## src/rtl/game_timer_ctrl_if.sv

```systemverilog
// game_timer_ctrl_if: bus between the master state machine side and the
// timed-mode scheduler. The master modport drives mode/state/target pulses
// and observes the timer results; the slave modport is the scheduler itself.
interface game_timer_ctrl_if;
    logic       TIMED_MODE;
    logic [1:0] MSM_STATE;
    logic       TARGET_REACHED;
    logic       TICK_1HZ;
    logic [7:0] SECONDS_LEFT;
    logic [3:0] SCORE;
    logic       TIME_UP;
    logic       GOAL_MET;
    logic       TIMED_ACTIVE;

    modport master (
        output TIMED_MODE,
        output MSM_STATE,
        output TARGET_REACHED,
        input  TICK_1HZ,
        input  SECONDS_LEFT,
        input  SCORE,
        input  TIME_UP,
        input  GOAL_MET,
        input  TIMED_ACTIVE
    );

    modport slave (
        input  TIMED_MODE,
        input  MSM_STATE,
        input  TARGET_REACHED,
        output TICK_1HZ,
        output SECONDS_LEFT,
        output SCORE,
        output TIME_UP,
        output GOAL_MET,
        output TIMED_ACTIVE
    );
endinterface

```

## src/rtl/game_timer_ctrl.sv

```systemverilog
// game_timer_ctrl: timed-mode scheduler for the snake game.
// Runs a 1 Hz countdown derived from CLK through a CLK_HZ prescaler and
// counts TARGET_REACHED pulses against TARGET_GOAL, reporting TIME_UP or
// GOAL_MET. Untimed rounds only keep score.
// Optional macro GAME_TIMER_BCD_EN: SECONDS_LEFT is packed two-digit BCD
// instead of zero-extended binary.
module game_timer_ctrl #(
    parameter int CLK_HZ       = 100000000,
    parameter int GAME_SECONDS = 60,
    parameter int TARGET_GOAL  = 10
) (
    input logic              CLK,
    input logic              RESET,
    game_timer_ctrl_if.slave bus
);

    localparam int               PRE_W    = (CLK_HZ > 1) ? $clog2(CLK_HZ) : 1;
    localparam logic [PRE_W-1:0] PRE_LAST = PRE_W'(CLK_HZ - 1);
    localparam logic [3:0]       GOAL     = 4'(TARGET_GOAL);
`ifdef GAME_TIMER_BCD_EN
    localparam logic [7:0] SECONDS_INIT = {4'(GAME_SECONDS / 10), 4'(GAME_SECONDS % 10)};
`else
    localparam logic [7:0] SECONDS_INIT = 8'(GAME_SECONDS);
`endif

    localparam logic [1:0] MSM_START = 2'b00;
    localparam logic [1:0] MSM_PLAY  = 2'b01;

    typedef enum logic [1:0] {
        IDLE    = 2'd0,
        RUNNING = 2'd1,
        EXPIRED = 2'd2,
        WON     = 2'd3
    } state_t;

    state_t           state;
    logic [PRE_W-1:0] prescaler;
    logic [7:0]       seconds_left;
    logic [3:0]       score;
    logic             tick;
    logic             time_up;
    logic             goal_met;
    logic             timed_active;

    logic             prescaler_wrap;
    logic             target_counted;
    logic             goal_hit;
    logic [7:0]       seconds_dec;

    // One-second decrement in whichever encoding SECONDS_LEFT uses; BCD
    // borrows from the tens digit when the units digit is already zero.
    always_comb begin
`ifdef GAME_TIMER_BCD_EN
        seconds_dec = seconds_left;
        if (seconds_left[3:0] == 4'd0) begin
            seconds_dec = {seconds_left[7:4] - 4'd1, 4'd9};
        end else begin
            seconds_dec = {seconds_left[7:4], seconds_left[3:0] - 4'd1};
        end
`else
        seconds_dec = seconds_left - 8'd1;
`endif
    end

    // Score only moves below the goal, so saturation falls out naturally and
    // the goal is hit exactly when the counted target lifts score to GOAL.
    assign prescaler_wrap = (prescaler == PRE_LAST);
    assign target_counted = bus.TARGET_REACHED && (score != GOAL);
    assign goal_hit       = target_counted && (score == GOAL - 4'd1);

    // Round FSM with registered counters and flags; goal beats the final
    // tick when both land on the same edge.
    always_ff @(posedge CLK) begin
        if (!RESET) begin
            state        <= IDLE;
            prescaler    <= '0;
            seconds_left <= SECONDS_INIT;
            score        <= 4'd0;
            tick         <= 1'b0;
            time_up      <= 1'b0;
            goal_met     <= 1'b0;
            timed_active <= 1'b0;
        end else begin
            tick <= 1'b0;
            case (state)
                IDLE: begin
                    prescaler    <= '0;
                    seconds_left <= SECONDS_INIT;
                    score        <= 4'd0;
                    time_up      <= 1'b0;
                    goal_met     <= 1'b0;
                    timed_active <= bus.TIMED_MODE;
                    if (bus.MSM_STATE == MSM_PLAY) begin
                        state <= RUNNING;
                    end
                end
                default: begin
                    if (bus.MSM_STATE == MSM_START) begin
                        state        <= IDLE;
                        prescaler    <= '0;
                        seconds_left <= SECONDS_INIT;
                        score        <= 4'd0;
                        time_up      <= 1'b0;
                        goal_met     <= 1'b0;
                        timed_active <= 1'b0;
                    end else if (state == RUNNING && bus.MSM_STATE == MSM_PLAY) begin
                        if (target_counted) begin
                            score <= score + 4'd1;
                        end
                        if (timed_active) begin
                            if (prescaler_wrap) begin
                                prescaler    <= '0;
                                tick         <= 1'b1;
                                seconds_left <= seconds_dec;
                            end else begin
                                prescaler <= prescaler + PRE_W'(1);
                            end
                            if (goal_hit) begin
                                state    <= WON;
                                goal_met <= 1'b1;
                            end else if (prescaler_wrap && seconds_left == 8'd1) begin
                                state   <= EXPIRED;
                                time_up <= 1'b1;
                            end
                        end
                    end
                end
            endcase
        end
    end

    assign bus.TICK_1HZ     = tick;
    assign bus.SECONDS_LEFT = seconds_left;
    assign bus.SCORE        = score;
    assign bus.TIME_UP      = time_up;
    assign bus.GOAL_MET     = goal_met;
    assign bus.TIMED_ACTIVE = timed_active;

endmodule

```

## src/flat_wrapper.sv

```systemverilog
// flat-port wrapper written by rule: the top's interface ports become plain ports
module game_timer_ctrl_flat 
#(
    parameter int CLK_HZ       = 100000000,
    parameter int GAME_SECONDS = 60,
    parameter int TARGET_GOAL  = 10
)
  (CLK, RESET, bus_TIMED_MODE, bus_MSM_STATE, bus_TARGET_REACHED, bus_TICK_1HZ, bus_SECONDS_LEFT, bus_SCORE, bus_TIME_UP, bus_GOAL_MET, bus_TIMED_ACTIVE);
  game_timer_ctrl_if bus_i ();
  input logic CLK;
  input logic RESET;
  input wire logic [$bits(bus_i.TIMED_MODE)-1:0] bus_TIMED_MODE;
  input wire logic [$bits(bus_i.MSM_STATE)-1:0] bus_MSM_STATE;
  input wire logic [$bits(bus_i.TARGET_REACHED)-1:0] bus_TARGET_REACHED;
  output wire logic [$bits(bus_i.TICK_1HZ)-1:0] bus_TICK_1HZ;
  output wire logic [$bits(bus_i.SECONDS_LEFT)-1:0] bus_SECONDS_LEFT;
  output wire logic [$bits(bus_i.SCORE)-1:0] bus_SCORE;
  output wire logic [$bits(bus_i.TIME_UP)-1:0] bus_TIME_UP;
  output wire logic [$bits(bus_i.GOAL_MET)-1:0] bus_GOAL_MET;
  output wire logic [$bits(bus_i.TIMED_ACTIVE)-1:0] bus_TIMED_ACTIVE;
  assign bus_i.TIMED_MODE = bus_TIMED_MODE;
  assign bus_i.MSM_STATE = bus_MSM_STATE;
  assign bus_i.TARGET_REACHED = bus_TARGET_REACHED;
  assign bus_TICK_1HZ = bus_i.TICK_1HZ;
  assign bus_SECONDS_LEFT = bus_i.SECONDS_LEFT;
  assign bus_SCORE = bus_i.SCORE;
  assign bus_TIME_UP = bus_i.TIME_UP;
  assign bus_GOAL_MET = bus_i.GOAL_MET;
  assign bus_TIMED_ACTIVE = bus_i.TIMED_ACTIVE;
  game_timer_ctrl #(.CLK_HZ(CLK_HZ), .GAME_SECONDS(GAME_SECONDS), .TARGET_GOAL(TARGET_GOAL)) u_core (.CLK(CLK), .RESET(RESET), .bus(bus_i));
endmodule
```

## config.mk

```make
export PLATFORM = asap7
export DESIGN_NAME = game_timer_ctrl_flat
export DESIGN_NICKNAME = d
export VERILOG_FILES = /design/src/rtl/game_timer_ctrl_if.sv /design/src/rtl/game_timer_ctrl.sv /design/src/flat_wrapper.sv
export SDC_FILE = /design/constraint.sdc
export NUM_CORES = 1
export LEC_CHECK = 0
export ABC_AREA = 1
export CAP_MARGIN = 5
export CORE_MARGIN = 3
export CORE_UTILIZATION = 45
export CORNER = WC
export CTS_BUF_LIST = BUFx4_ASAP7_75t_R BUFx8_ASAP7_75t_R
export DETAILED_ROUTE_END_ITERATION = 7
export DONT_BUFFER_PORTS = 1
export PLACE_DENSITY_LB_ADDON = 0.05
export SYNTH_ARGS = -nofsm -noshare
export SYNTH_HDL_FRONTEND = slang
export SYNTH_SLANG_ARGS = --single-unit
```

## constraint.sdc

```tcl
# times in ps, capacitances in fF
create_clock -name CLK -period 1030 [get_ports CLK]
set_clock_uncertainty 20 [all_clocks]
set_input_delay 154.5 -clock CLK [delete_from_list [all_inputs] [get_ports CLK]]
set_output_delay 154.5 -clock CLK [all_outputs]
set_load 5 [all_outputs]
```

Word-level counts from Yosys, hierarchy flattened:

Cells that the tools add are included.
W data, S select, Z words.

* memories kept: 0
* input port bits: 6
* latch bits: 0
* flip-flop bits (word level): 45
* memory bits (read-only): 0
* bits in writable memories: 0
* output and inout bits: 16

* bitwise operators: 4
* reductions and logical operators: 18
* shift operators: 0
* order comparisons: 0
* eq/ne operators: 7
* multipliers: 0
* divide/modulo/power cells: 0
* mux-type cells: 11
* $add $sub $neg: 3

Operators with widths (count)
* $add A27 B1 Y27 const B: 1
* $eq A27 B27 Y1 const B: 1
* $mux W27: 1
* $mux W2: 7
* $eq A8 B1 Y1 const B: 1
* $reduce_and A4 Y1: 2
* $sub A8 B1 Y8 const B: 1
* $reduce_and A3 Y1: 2
* $reduce_bool A3 Y1: 2
* $reduce_or A5 Y1: 1
* $add A4 B1 Y4 const B: 1
* $eq A2 B1 Y1 const B: 2
* $eq A4 B4 Y1 const B: 1
* $logic_and A1 B1 Y1: 4
* $logic_not A2 Y1: 2
* $ne A4 B4 Y1 const B: 1
* $not A1 Y1: 4
* $reduce_and A2 Y1: 2
* $reduce_bool A4 Y1: 1
* $mux W1: 3
* $reduce_or A3 Y1: 1
* $ne A2 B1 Y1 const B: 1
* $reduce_bool A2 Y1: 1

Logic depth before layout (Yosys ltp):

Gate-level depths: netlist of the first run.

* word-level depth: 8
* mapped depth: 9
* mapped depth without buffers: 9

Least setup slack after synthesis of the first run:

OpenSTA, ideal clock, no wires.

* path type: input port to flip-flop
* from: input port bus_MSM_STATE[0]
* to: register u_core.prescaler[23]
* buffers on the path: 0
* data required time: 980.0 ps
* slack: 558.0 ps
* setup time: 30.0 ps
* stages on the path: 9
* arrival: 422.0 ps
* cell sequence: INVx2 NOR2x2 NAND3x2 NOR2x2 NAND2x2 NOR2x2 NOR2x2 OAI21x1 AOI21x1

* longest elaborated chain between the ends: 3

Ends and longest elaborated chain
* start: declaration: line flat_wrapper.sv:13 `input wire logic [$bits(bus_i.MSM_STATE)-1:0] bus_MSM_STATE;`
* $eq A2 B1 Y1: line game_timer_ctrl.sv:106 `end else if (state == RUNNING && bus.MSM_STATE == MSM_PLAY) begin`
* $logic_and A1 B1 Y1: line game_timer_ctrl.sv:106
* $reduce_and A2 Y1 (no line)
* end signal: assignment: line game_timer_ctrl.sv:116 `prescaler <= prescaler + PRE_W'(1);`
* end: declaration: line game_timer_ctrl.sv:37 `logic [PRE_W-1:0] prescaler;`

Several ways; a longest one is shown, not always the timed one.
A chain may end at the register's enable or synchronous reset.

Worst setup path in the final report of the first run:

* from: register u_core.state[0]
* to: register u_core.prescaler[22]

* longest elaborated chain between the ends: 3

Ends and longest elaborated chain
* start: declaration: line game_timer_ctrl.sv:36 `state_t state;`
* start signal: assignment: line game_timer_ctrl.sv:75 `state <= IDLE;`
* start signal: assignment: line game_timer_ctrl.sv:94 `state <= RUNNING;`
* start signal: assignment: line game_timer_ctrl.sv:99 `state <= IDLE;`
* $eq A2 B1 Y1: line game_timer_ctrl.sv:106
* $logic_and A1 B1 Y1: line game_timer_ctrl.sv:106
* $reduce_and A2 Y1 (no line)

Several ways; a longest one is shown, not always the timed one.

==> flow_summary_export.csv, run 1 <==
group,metric,value,unit
pwr,power_frac_comb,13.5,%
clocking,cts-resized-gates,0,
final_layout,final_common_cell,"INVx1",
final_layout,fill_cells,473,
clocking,htreeDepth,2,
global_routing,grt_max_degree,21,
drt,wl_per_cell,1.75,um
sta,hold_viol_final,0,
placement,placedCellCount,394,
synth,syn_area,39.9,um^2
sta,drv_slew,0,
setup_path,cp_slowest_cell,"INVx1",
floorplanning,die_h,15.4,um
final_layout,final_cell_mix,"51 x INVx1, 47 x NAND2x1, 45 x DFFHQNx1",
sta,slew_headroom,30.8,%
setup_path,start_kind,"flop",
pwr,power_density,1690,nW/um^2
global_routing,use_m3,6.25,%
sta,setup_tns,0,ps
setup_path,worst_ep_required_time,1089,ps
drt,drc,0,
global_routing,grt_pass1_wl,1140,um
synth,syn-num-nets,339,
placement,place_congestion,0.545,
flow_run,cap_violations,0,
setup_path,crit_path_max_incr_delay,103,ps
clocking,numCtsBuffers,5,
sta,min_period,488,ps
final_layout,regArea,13.1,um^2
pwr,leakagePower,447,nW
floorplanning,io_pins,22,
sta,rsz0062_at_grt,"no",
run_status,outcome,"completed",
drt,routed_wl,698,um
sta,clock.fmax,2050,MHz
synth,synth-seq-cells,45,
clocking,post-cts-setup-buffers,0,
drt,route.vias.total,2451,
pwr,swShare,27.1,%
floorplanning,die_w,15.4,um
drt,firstDrtPassIters,4,
synth,synth_warnings,1,
global_routing,top_usage_layer,"M2",
pwr,clockPowerShare,27.5,%
drt,drt_iter0_markers,52,
final_layout,multi_input_area,23.8,um^2
setup_path,crit_type,"reg2reg",
clocking,cts_sinks,45,
final_layout,drive_above_1_share,15.3,%
synth,ys_seq_area_share,32.9,%
floorplanning,start_util,47.9,%
synth,synth_area_per_cell,0.120,um^2
final_layout,antenna_cells,0,
global_routing,grt_pass1_vias,2369,
sta,finalSetupViolCount,0,
pwr,seqPwrFrac,59.0,%
synth,postSynthCellCount,333,
drt,vias_per_cell,6.13,
global_routing,grt-ovfl-total,0,
floorplanning,dieArea,238,um^2
worst_hold_path,min_path_type,"in2reg",
clocking,cts_tree,"done",
pwr,total_power,0.0000711,W
final_layout,fin_cells,400,
pwr,power_switching,0.0000192,W
global_routing,grt_use_m2,8.42,%
sta,tightest_slew,221,ps
setup_path,path_common_cell,"NOR2x1",
setup_path,cp-end-kind,"flop",
setup_path,crit_chain,"AND2x2 > AO21x1 > NOR2x1 > INVx1 > NOR2x2 > NAND2x1 > NOR2x1",
placement,io_buffers,0,
clocking,clk_transition_reported_paths,37,ps
global_routing,grt_use_total,3.57,%
clocking,clock_path_buffers,2,
global_routing,grtUsagem4,1.33,%
floorplanning,core-area,83.2,um^2
pwr,peakVddDrop,0.584,mV
clocking,cts_hold_buf,0,
pwr,p_int,0.0000514,W
placement,place_hpwl,557,um
clocking,root_buffer,"BUFx4",
setup_path,critPathMaxFanout,12,
floorplanning,num_rows,33,
clocking,clk_latency,81,ps
sta,period_share,47.4,%
final_layout,area_growth,5.34,%
final_layout,finalNetCount,341,
setup_path,worstPathArrival,547,ps
drt,antenna_left,0,
synth,ys_types,27,
==> per-layer routing <==
layer / vias to the layer above / wire length (um)
M7: - / 0
M6: 0 / 0
M5: 0 / 37
M4: 20 / 39
M3: 73 / 295
M2: 1301 / 326
M1: 1057 / -
==> power groups by stage <==
stage	sequential, W	combinational, W	clock, W
floorplan	0.0000436	0.00000902	0
global placement	0.0000436	0.00000971	0
detailed placement	0.0000437	0.00000972	0
CTS	0.0000419	0.00000972	0.0000200
global route	0.0000419	0.0000102	0.0000213
finish	0.0000419	0.00000960	0.0000196
==> final cells by class <==
| class | instances | share of cell area, % |
|---|---|---|
| Tap cell | 66 | 4.58 |
| Clock inverter | 1 | 0.139 |
| Sequential cell | 45 | 31.2 |
| Multi-Input combinational cell | 226 | 56.7 |
| Clock buffer | 5 | 1.21 |
| Inverter | 56 | 6.00 |
| Timing Repair Buffer | 1 | 0.173 |
==> registers in the layout, summed over array words and instances, names as in the netlist <==
register,flops
u_core.prescaler,27
u_core.bus.SECONDS_LEFT,8
u_core.bus.SCORE,4
u_core.state,2
u_core.bus.GOAL_MET,1
u_core.bus.TICK_1HZ,1
u_core.bus.TIMED_ACTIVE,1
u_core.bus.TIME_UP,1
==> stage by stage <==
stage	instance area, um^2	hold WS (ps)	worst slack, ps	util (%)
2_1_floorplan	39.9	56.3	558	-
3_3_place_gp	41.5	58.7	501	49.8
3_5_place_dp	41.5	60.5	492	49.8
4_1_cts	42.0	45.3	537	50.5
5_1_grt	42.0	44.3	512	50.5
6_report	42.0	47.0	542	50.5
==> critical path: cells and delay by family (launching register included) <==
| kind | cells | cell delay [ps] |
|---|---|---|
| AND/OR/NAND/NOR | 5 | 224 |
| buffers and inverters | 1 | 103 |
| flip-flops | 1 | 101 |
| AO/OA/AOI/OAI | 1 | 35 |
==> path summary, 6_finish.rpt <==
kind	start	endpoint	slack, ps	depth (start not counted)
setup reg to reg	u_core.state[0]	u_core.prescaler[22]	542	7
hold reg to reg	u_core.bus.TIME_UP	u_core.bus.TIME_UP	60	1
setup / recovery	u_core.state[0]	u_core.prescaler[22]	542	7
hold / removal	RESET	u_core.state[0]	47	2
==> kinds of logic after synthesis <==
group	count (synthesis)	share of synthesized area, %
DFF	45	32.9
buffers and inverters	62	7.42
and+or+nand+nor	172	44.4
AOI/OAI and AO/OA	49	13.2
xor gates and xnor gates	5	2.05
==> cell usage after synthesis <==
cell type | instances | area (um^2)
INVx1 | 51 | 2.23
NAND2x1 | 47 | 4.11
DFFHQNx1 | 45 | 13.1
NOR2x1 | 39 | 3.41
AND3x1 | 27 | 2.36
AO21x1 | 15 | 1.31
AND2x2 | 13 | 1.14
AOI21x1 | 13 | 1.52
NAND3x1 | 13 | 2.08
OAI21x1 | 12 | 1.40
NOR2x2 | 8 | 1.17
AND4x1 | 7 | 0.714
NOR3x1 | 7 | 1.12
BUFx2 | 6 | 0.437
INVx2 | 5 | 0.292
OA21x2 | 5 | 0.510
XOR2x2 | 4 | 0.642
NAND2x2 | 3 | 0.437
OR3x1 | 3 | 0.262
NAND3x2 | 2 | 0.583
OA211x2 | 2 | 0.233
AND2x4 | 1 | 0.146
AO32x1 | 1 | 0.117
AOI211x1 | 1 | 0.175
OR2x2 | 1 | 0.0875
OR4x1 | 1 | 0.102
XOR2x1 | 1 | 0.175
(Power assumes the default switching activity.)
==> run 2: changes to the inputs <==
clock period = 427 ps   (was 1030 ps; I/O delays follow)
==> flow_summary_export.csv, run 2 (same netlist as run 1, synthesis figures left out) <==
group,metric,value,unit
run_status,outcome,"completed",
setup_path,r2r_start,"u_core.prescaler[1]",
clocking,clk_transition_reported_paths,40,ps
setup_path,reg2reg_to,"u_core.prescaler[20]",
final_layout,drive_above_1_share,29.7,%
final_layout,regMostFlops,"u_core.prescaler",
sta,period_share,95.8,%
setup_path,crit_type,"reg2reg",
floorplanning,start_util,47.9,%
clocking,numCtsBuffers,5,
pwr,total_power,0.000179,W
setup_path,crit_start,"u_core.prescaler[1]",
final_layout,area_growth,17.8,%
floorplanning,num_rows,33,
sta,clock.fmax,2440,MHz
drt,routed_wl,761,um
setup_path,crit_family,"simple AND/OR/NAND/NOR gates",
global_routing,grt_pass1_wl,1230,um
drt,vias_per_cell,5.97,
worst_hold_path,min_path_type,"in2reg",
drt,wl_per_cell,1.67,um
setup_path,crit_path_max_incr_delay,100,ps
placement,place_congestion,0.540,
setup_path,r2r_slack,18,ps
sta,finalSetupViolCount,0,
final_layout,antenna_cells,0,
placement,io_buffers,0,
sta,rsz0062_at_grt,"yes",
clocking,clock_path_buffers,2,
global_routing,grt-ovfl-total,0,
clocking,clk_latency,83,ps
floorplanning,die_w,15.4,um
sta,drv_slew,0,
drt,antenna_left,0,
clocking,root_buffer,"BUFx4",
setup_path,cp_slowest_cell,"DFFHQNx1",
global_routing,grt_use_total,3.89,%
final_layout,finalNetCount,397,
drt,drt_iter0_markers,33,
floorplanning,io_pins,22,
final_layout,final_cell_mix,"48 x INVx1, 47 x BUFx2, 46 x NAND2x1",
sta,tightest_slew,124,ps
drt,drc,0,
clocking,htreeDepth,2,
worst_hold_path,hold_depth,4,
setup_path,cp-end-kind,"flop",
global_routing,grt_max_degree,17,
setup_path,endpoint,"u_core.prescaler[20]",
setup_path,worst_ep_required_time,469,ps
drt,firstDrtPassIters,2,
final_layout,largest_register_ffs,27,
pwr,leakagePower,567,nW
clocking,cts_tree,"done",
setup_path,critPathMaxFanout,5,
sta,slew_headroom,61.1,%
setup_path,path_buf_inv,1,
flow_run,cap_violations,0,
setup_path,worstPathArrival,451,ps
floorplanning,core-area,83.2,um^2
drt,route.vias.total,2728,
setup_path,path_common_cell,"NOR2x2",
final_layout,final_common_cell,"INVx1",
floorplanning,dieArea,238,um^2
sta,hold_viol_final,0,
setup_path,crit_chain,"NOR2x2 > AND2x2 > NAND2x1 > NOR2x2 > INVx2 > NOR2x2 > NAND2x1 > XOR2x1 > NOR2x1",
floorplanning,die_h,15.4,um
setup_path,start_kind,"flop",
setup_path,r2r_cells,9,
pwr,peakVddDrop,1.52,mV
placement,place_hpwl,598,um
sta,setup_ws,17.8,ps
placement,place_ws,-10.9,ps
sta,min_period,409,ps
global_routing,grt_pass1_vias,2593,
clocking,cts_sinks,45,
setup_path,path_depth,9,
pwr,power_density,3800,nW/um^2
run 2: repair_timing:
item	in CTS	in global routing
hold buffers	6	0
hold endpoints to repair	5	0
setup buffers	4	12
endpoints found under the setup margin	13	26
gates cloned	1	0
pin swaps	5	7
gates resized for setup	1	10
run 2: worst register-to-register path: stages (launching register included):
cell and delay, ps:
DFFHQNx1 100, NOR2x2 30, AND2x2 35, NAND2x1 23
NOR2x2 41, INVx2 24, NOR2x2 31, NAND2x1 24
XOR2x1 42, NOR2x1 17
run 2: layout make-up:
| cell class | count | area, um^2 |
|---|---|---|
| multi-input cells | 227 | 24.3 |
| flip-flops and latches | 45 | 13.1 |
| clock buffers | 5 | 0.510 |
| repair buffers | 56 | 4.42 |
| fillers | 480 | 36.3 |
| inverters | 56 | 2.57 |
| well taps | 66 | 1.92 |
| clock inverters | 2 | 0.131 |
run 2: stage by stage:
stage                     setup TNS [ps]  hold slack (ps)  util, %  cell area, um^2  cells
final                                  0             16.1     56.4             47.0    457
after global routing               -5.25             12.8     56.4             47.0    457
after CTS                              0             13.1     54.7             45.6    445
after detailed placement           -55.0             48.0     52.8             44.0    427
after global placement             -2.58             48.3     52.8             44.0    427
after floorplan                        0             45.0        -             39.9    333
run 2: metal layers:
layer | wire (um) | vias to the layer above | global-route usage, %
M7 | 0 | - | 0
M6 | 0 | 0 | 0
M5 | 23 | 0 | 1.00
M4 | 37 | 21 | 1.07
M3 | 357 | 85 | 7.55
M2 | 343 | 1454 | 9.11
M1 | - | 1168 | -
run 2: worst min path at each step:
stage | slack [ps] | from | end
final | 16 | bus_MSM_STATE[1] | u_core.state[0]
after detailed placement | 48 | RESET | u_core.state[0]
after CTS | 13 | bus_MSM_STATE[1] | u_core.state[0]
after floorplan | 45 | RESET | u_core.state[0]
after global routing | 13 | RESET | u_core.state[0]
after global placement | 48 | RESET | u_core.state[0]
run 2: report_power, final:
part           switching, W  total [W]  internal, W
Combinational     0.0000174  0.0000285    0.0000107
Clock             0.0000314  0.0000494    0.0000179
Sequential       0.00000110   0.000101    0.0000997
Total             0.0000499   0.000179     0.000128
==> run 3: changes to the inputs <==
RECOVER_POWER = 25   (was not set)
SLEW_MARGIN = 40   (was not set)
==> flow_summary_export.csv, run 3 (same netlist as run 1, synthesis figures left out) <==
group,metric,value,unit
setup_path,cp-end-kind,"flop",
drt,firstDrtPassIters,2,
pwr,power_switching,0.0000498,W
clocking,cts_tree,"done",
pwr,seqPwrFrac,56.4,%
drt,drt-m2-wl,343,um
setup_path,reg2reg_to,"u_core.prescaler[20]",
drt,antenna_left,0,
drt,wl_m3,357,um
flow_run,cap_violations,0,
drt,vias_per_cell,5.97,
sta,finalSetupViolCount,0,
final_layout,drive_above_1_share,29.4,%
sta,slew_headroom,61.1,%
setup_path,r2r_cells,9,
floorplanning,die_h,15.4,um
sta,min_period,409,ps
sta,tightest_slew,124,ps
setup_path,start_kind,"flop",
final_layout,final_cell_mix,"49 x INVx1, 47 x BUFx2, 46 x NAND2x1",
global_routing,grt_pass1_vias,2593,
pwr,peakVddDrop,1.52,mV
final_layout,final_common_cell,"INVx1",
final_layout,area_growth,17.7,%
setup_path,endpoint,"u_core.prescaler[20]",
setup_path,critPathMaxFanout,5,
drt,wl_per_cell,1.67,um
placement,place_hpwl,598,um
global_routing,grt-ovfl-total,0,
setup_path,r2r_start,"u_core.prescaler[1]",
clocking,numCtsBuffers,5,
final_layout,fill_cells,480,
sta,hold_viol_final,0,
setup_path,worstPathArrival,451,ps
pwr,power_density,3800,nW/um^2
placement,place_congestion,0.540,
clocking,clk_transition_reported_paths,40,ps
pwr,power_frac_comb,15.9,%
drt,m4_length,37,um
sta,clock.fmax,2440,MHz
clocking,cts_sinks,45,
pwr,total_power,0.000179,W
sta,period_share,95.8,%
worst_hold_path,min_path_type,"in2reg",
setup_path,crit_type,"reg2reg",
floorplanning,dieArea,238,um^2
floorplanning,io_pins,22,
sta,rsz0062_at_grt,"yes",
final_layout,largest_register_ffs,27,
floorplanning,die_w,15.4,um
final_layout,regMostFlops,"u_core.prescaler",
floorplanning,num_rows,33,
clocking,clk_latency,83,ps
global_routing,grt_max_degree,17,
placement,io_buffers,0,
final_layout,finalNetCount,397,
final_layout,antenna_cells,0,
global_routing,grt_pass1_wl,1230,um
setup_path,crit_start,"u_core.prescaler[1]",
pwr,p_int,0.000128,W
setup_path,r2r_slack,18,ps
drt,drc,0,
floorplanning,core-area,83.2,um^2
clocking,root_buffer,"BUFx4",
final_layout,fin_util,56.4,%
pwr,clockPowerShare,27.6,%
final_layout,multi_input_area,24.3,um^2
pwr,leakagePower,566,nW
pwr,swShare,27.9,%
floorplanning,start_util,47.9,%
setup_path,worst_ep_required_time,469,ps
sta,setup_tns,0,ps
drt,drt_iter0_markers,33,
final_layout,regArea,13.1,um^2
sta,drv_slew,0,
clocking,clock_path_buffers,2,
drt,routed_wl,761,um
clocking,htreeDepth,2,
drt,route.vias.total,2728,
run_status,outcome,"completed",
global_routing,grt_use_total,3.89,%
[run 3: stage by stage]
stage / std cells / instance area, um^2 / setup slack (ps) / hold slack [ps]
CTS: 445 / 45.6 / 3.24 / 13.1
global route: 457 / 47.0 / -5.25 / 12.8
finish: 457 / 47.0 / 17.8 / 16.1
detailed placement: 427 / 44.0 / -10.9 / 48.0
floorplan: 333 / 39.9 / 0.909 / 45.0
global placement: 427 / 44.0 / -2.58 / 48.3
[run 3: cell type report]
| class | count | area share (%) |
|---|---|---|
| clock inverter | 2 | 0.279 |
| multi-input combinational | 227 | 51.8 |
| inverter | 56 | 5.43 |
| sequential | 45 | 27.9 |
| tap | 66 | 4.10 |
| clock buffer | 5 | 1.09 |
| timing repair buffer | 56 | 9.41 |
[run 3: power by group through the flow]
stage / sequential [W] / clock [W] / combinational [W]
final: 0.000101 / 0.0000494 / 0.0000285
after global routing: 0.000101 / 0.0000531 / 0.0000300
after CTS: 0.000101 / 0.0000508 / 0.0000275
after detailed placement: 0.000105 / 0 / 0.0000256
after global placement: 0.000105 / 0 / 0.0000256
after floorplan: 0.000105 / 0 / 0.0000213
[run 3: worst min path at each step]
| stage | from | cells past startpoint | end | slack [ps] |
|---|---|---|---|---|
| global placement | RESET | 2 | u_core.state[0] | 48 |
| detailed placement | RESET | 2 | u_core.state[0] | 48 |
| global route | RESET | 4 | u_core.state[0] | 13 |
| finish | bus_MSM_STATE[1] | 4 | u_core.state[0] | 16 |
| CTS | bus_MSM_STATE[1] | 4 | u_core.state[0] | 13 |
| floorplan | RESET | 2 | u_core.state[0] | 45 |
[run 3: routing by layer]
layer	GRT usage, %	part of all wire [%]
M3	7.55	47
M4	1.07	4.9
M5	1.00	3.0
M2	9.11	45
M7	0	0
M6	0	0
[run 3: worst max-delay path, cell delays in order (launching register included)]
cell and delay, ps:
DFFHQNx1 100, NOR2x2 30, AND2x2 35, NAND2x1 22
NOR2x2 41, INVx2 23, NOR2x2 31, NAND2x1 24
XOR2x1 41, NOR2x1 17
[run 3: timing repair]
item	CTS	global route
endpoints found under the hold margin	5	0
gates cloned	1	0
pin swaps	5	7
hold buffers	6	0
gates resized for setup	1	10
endpoints found under the setup margin	13	26
setup buffers	4	12
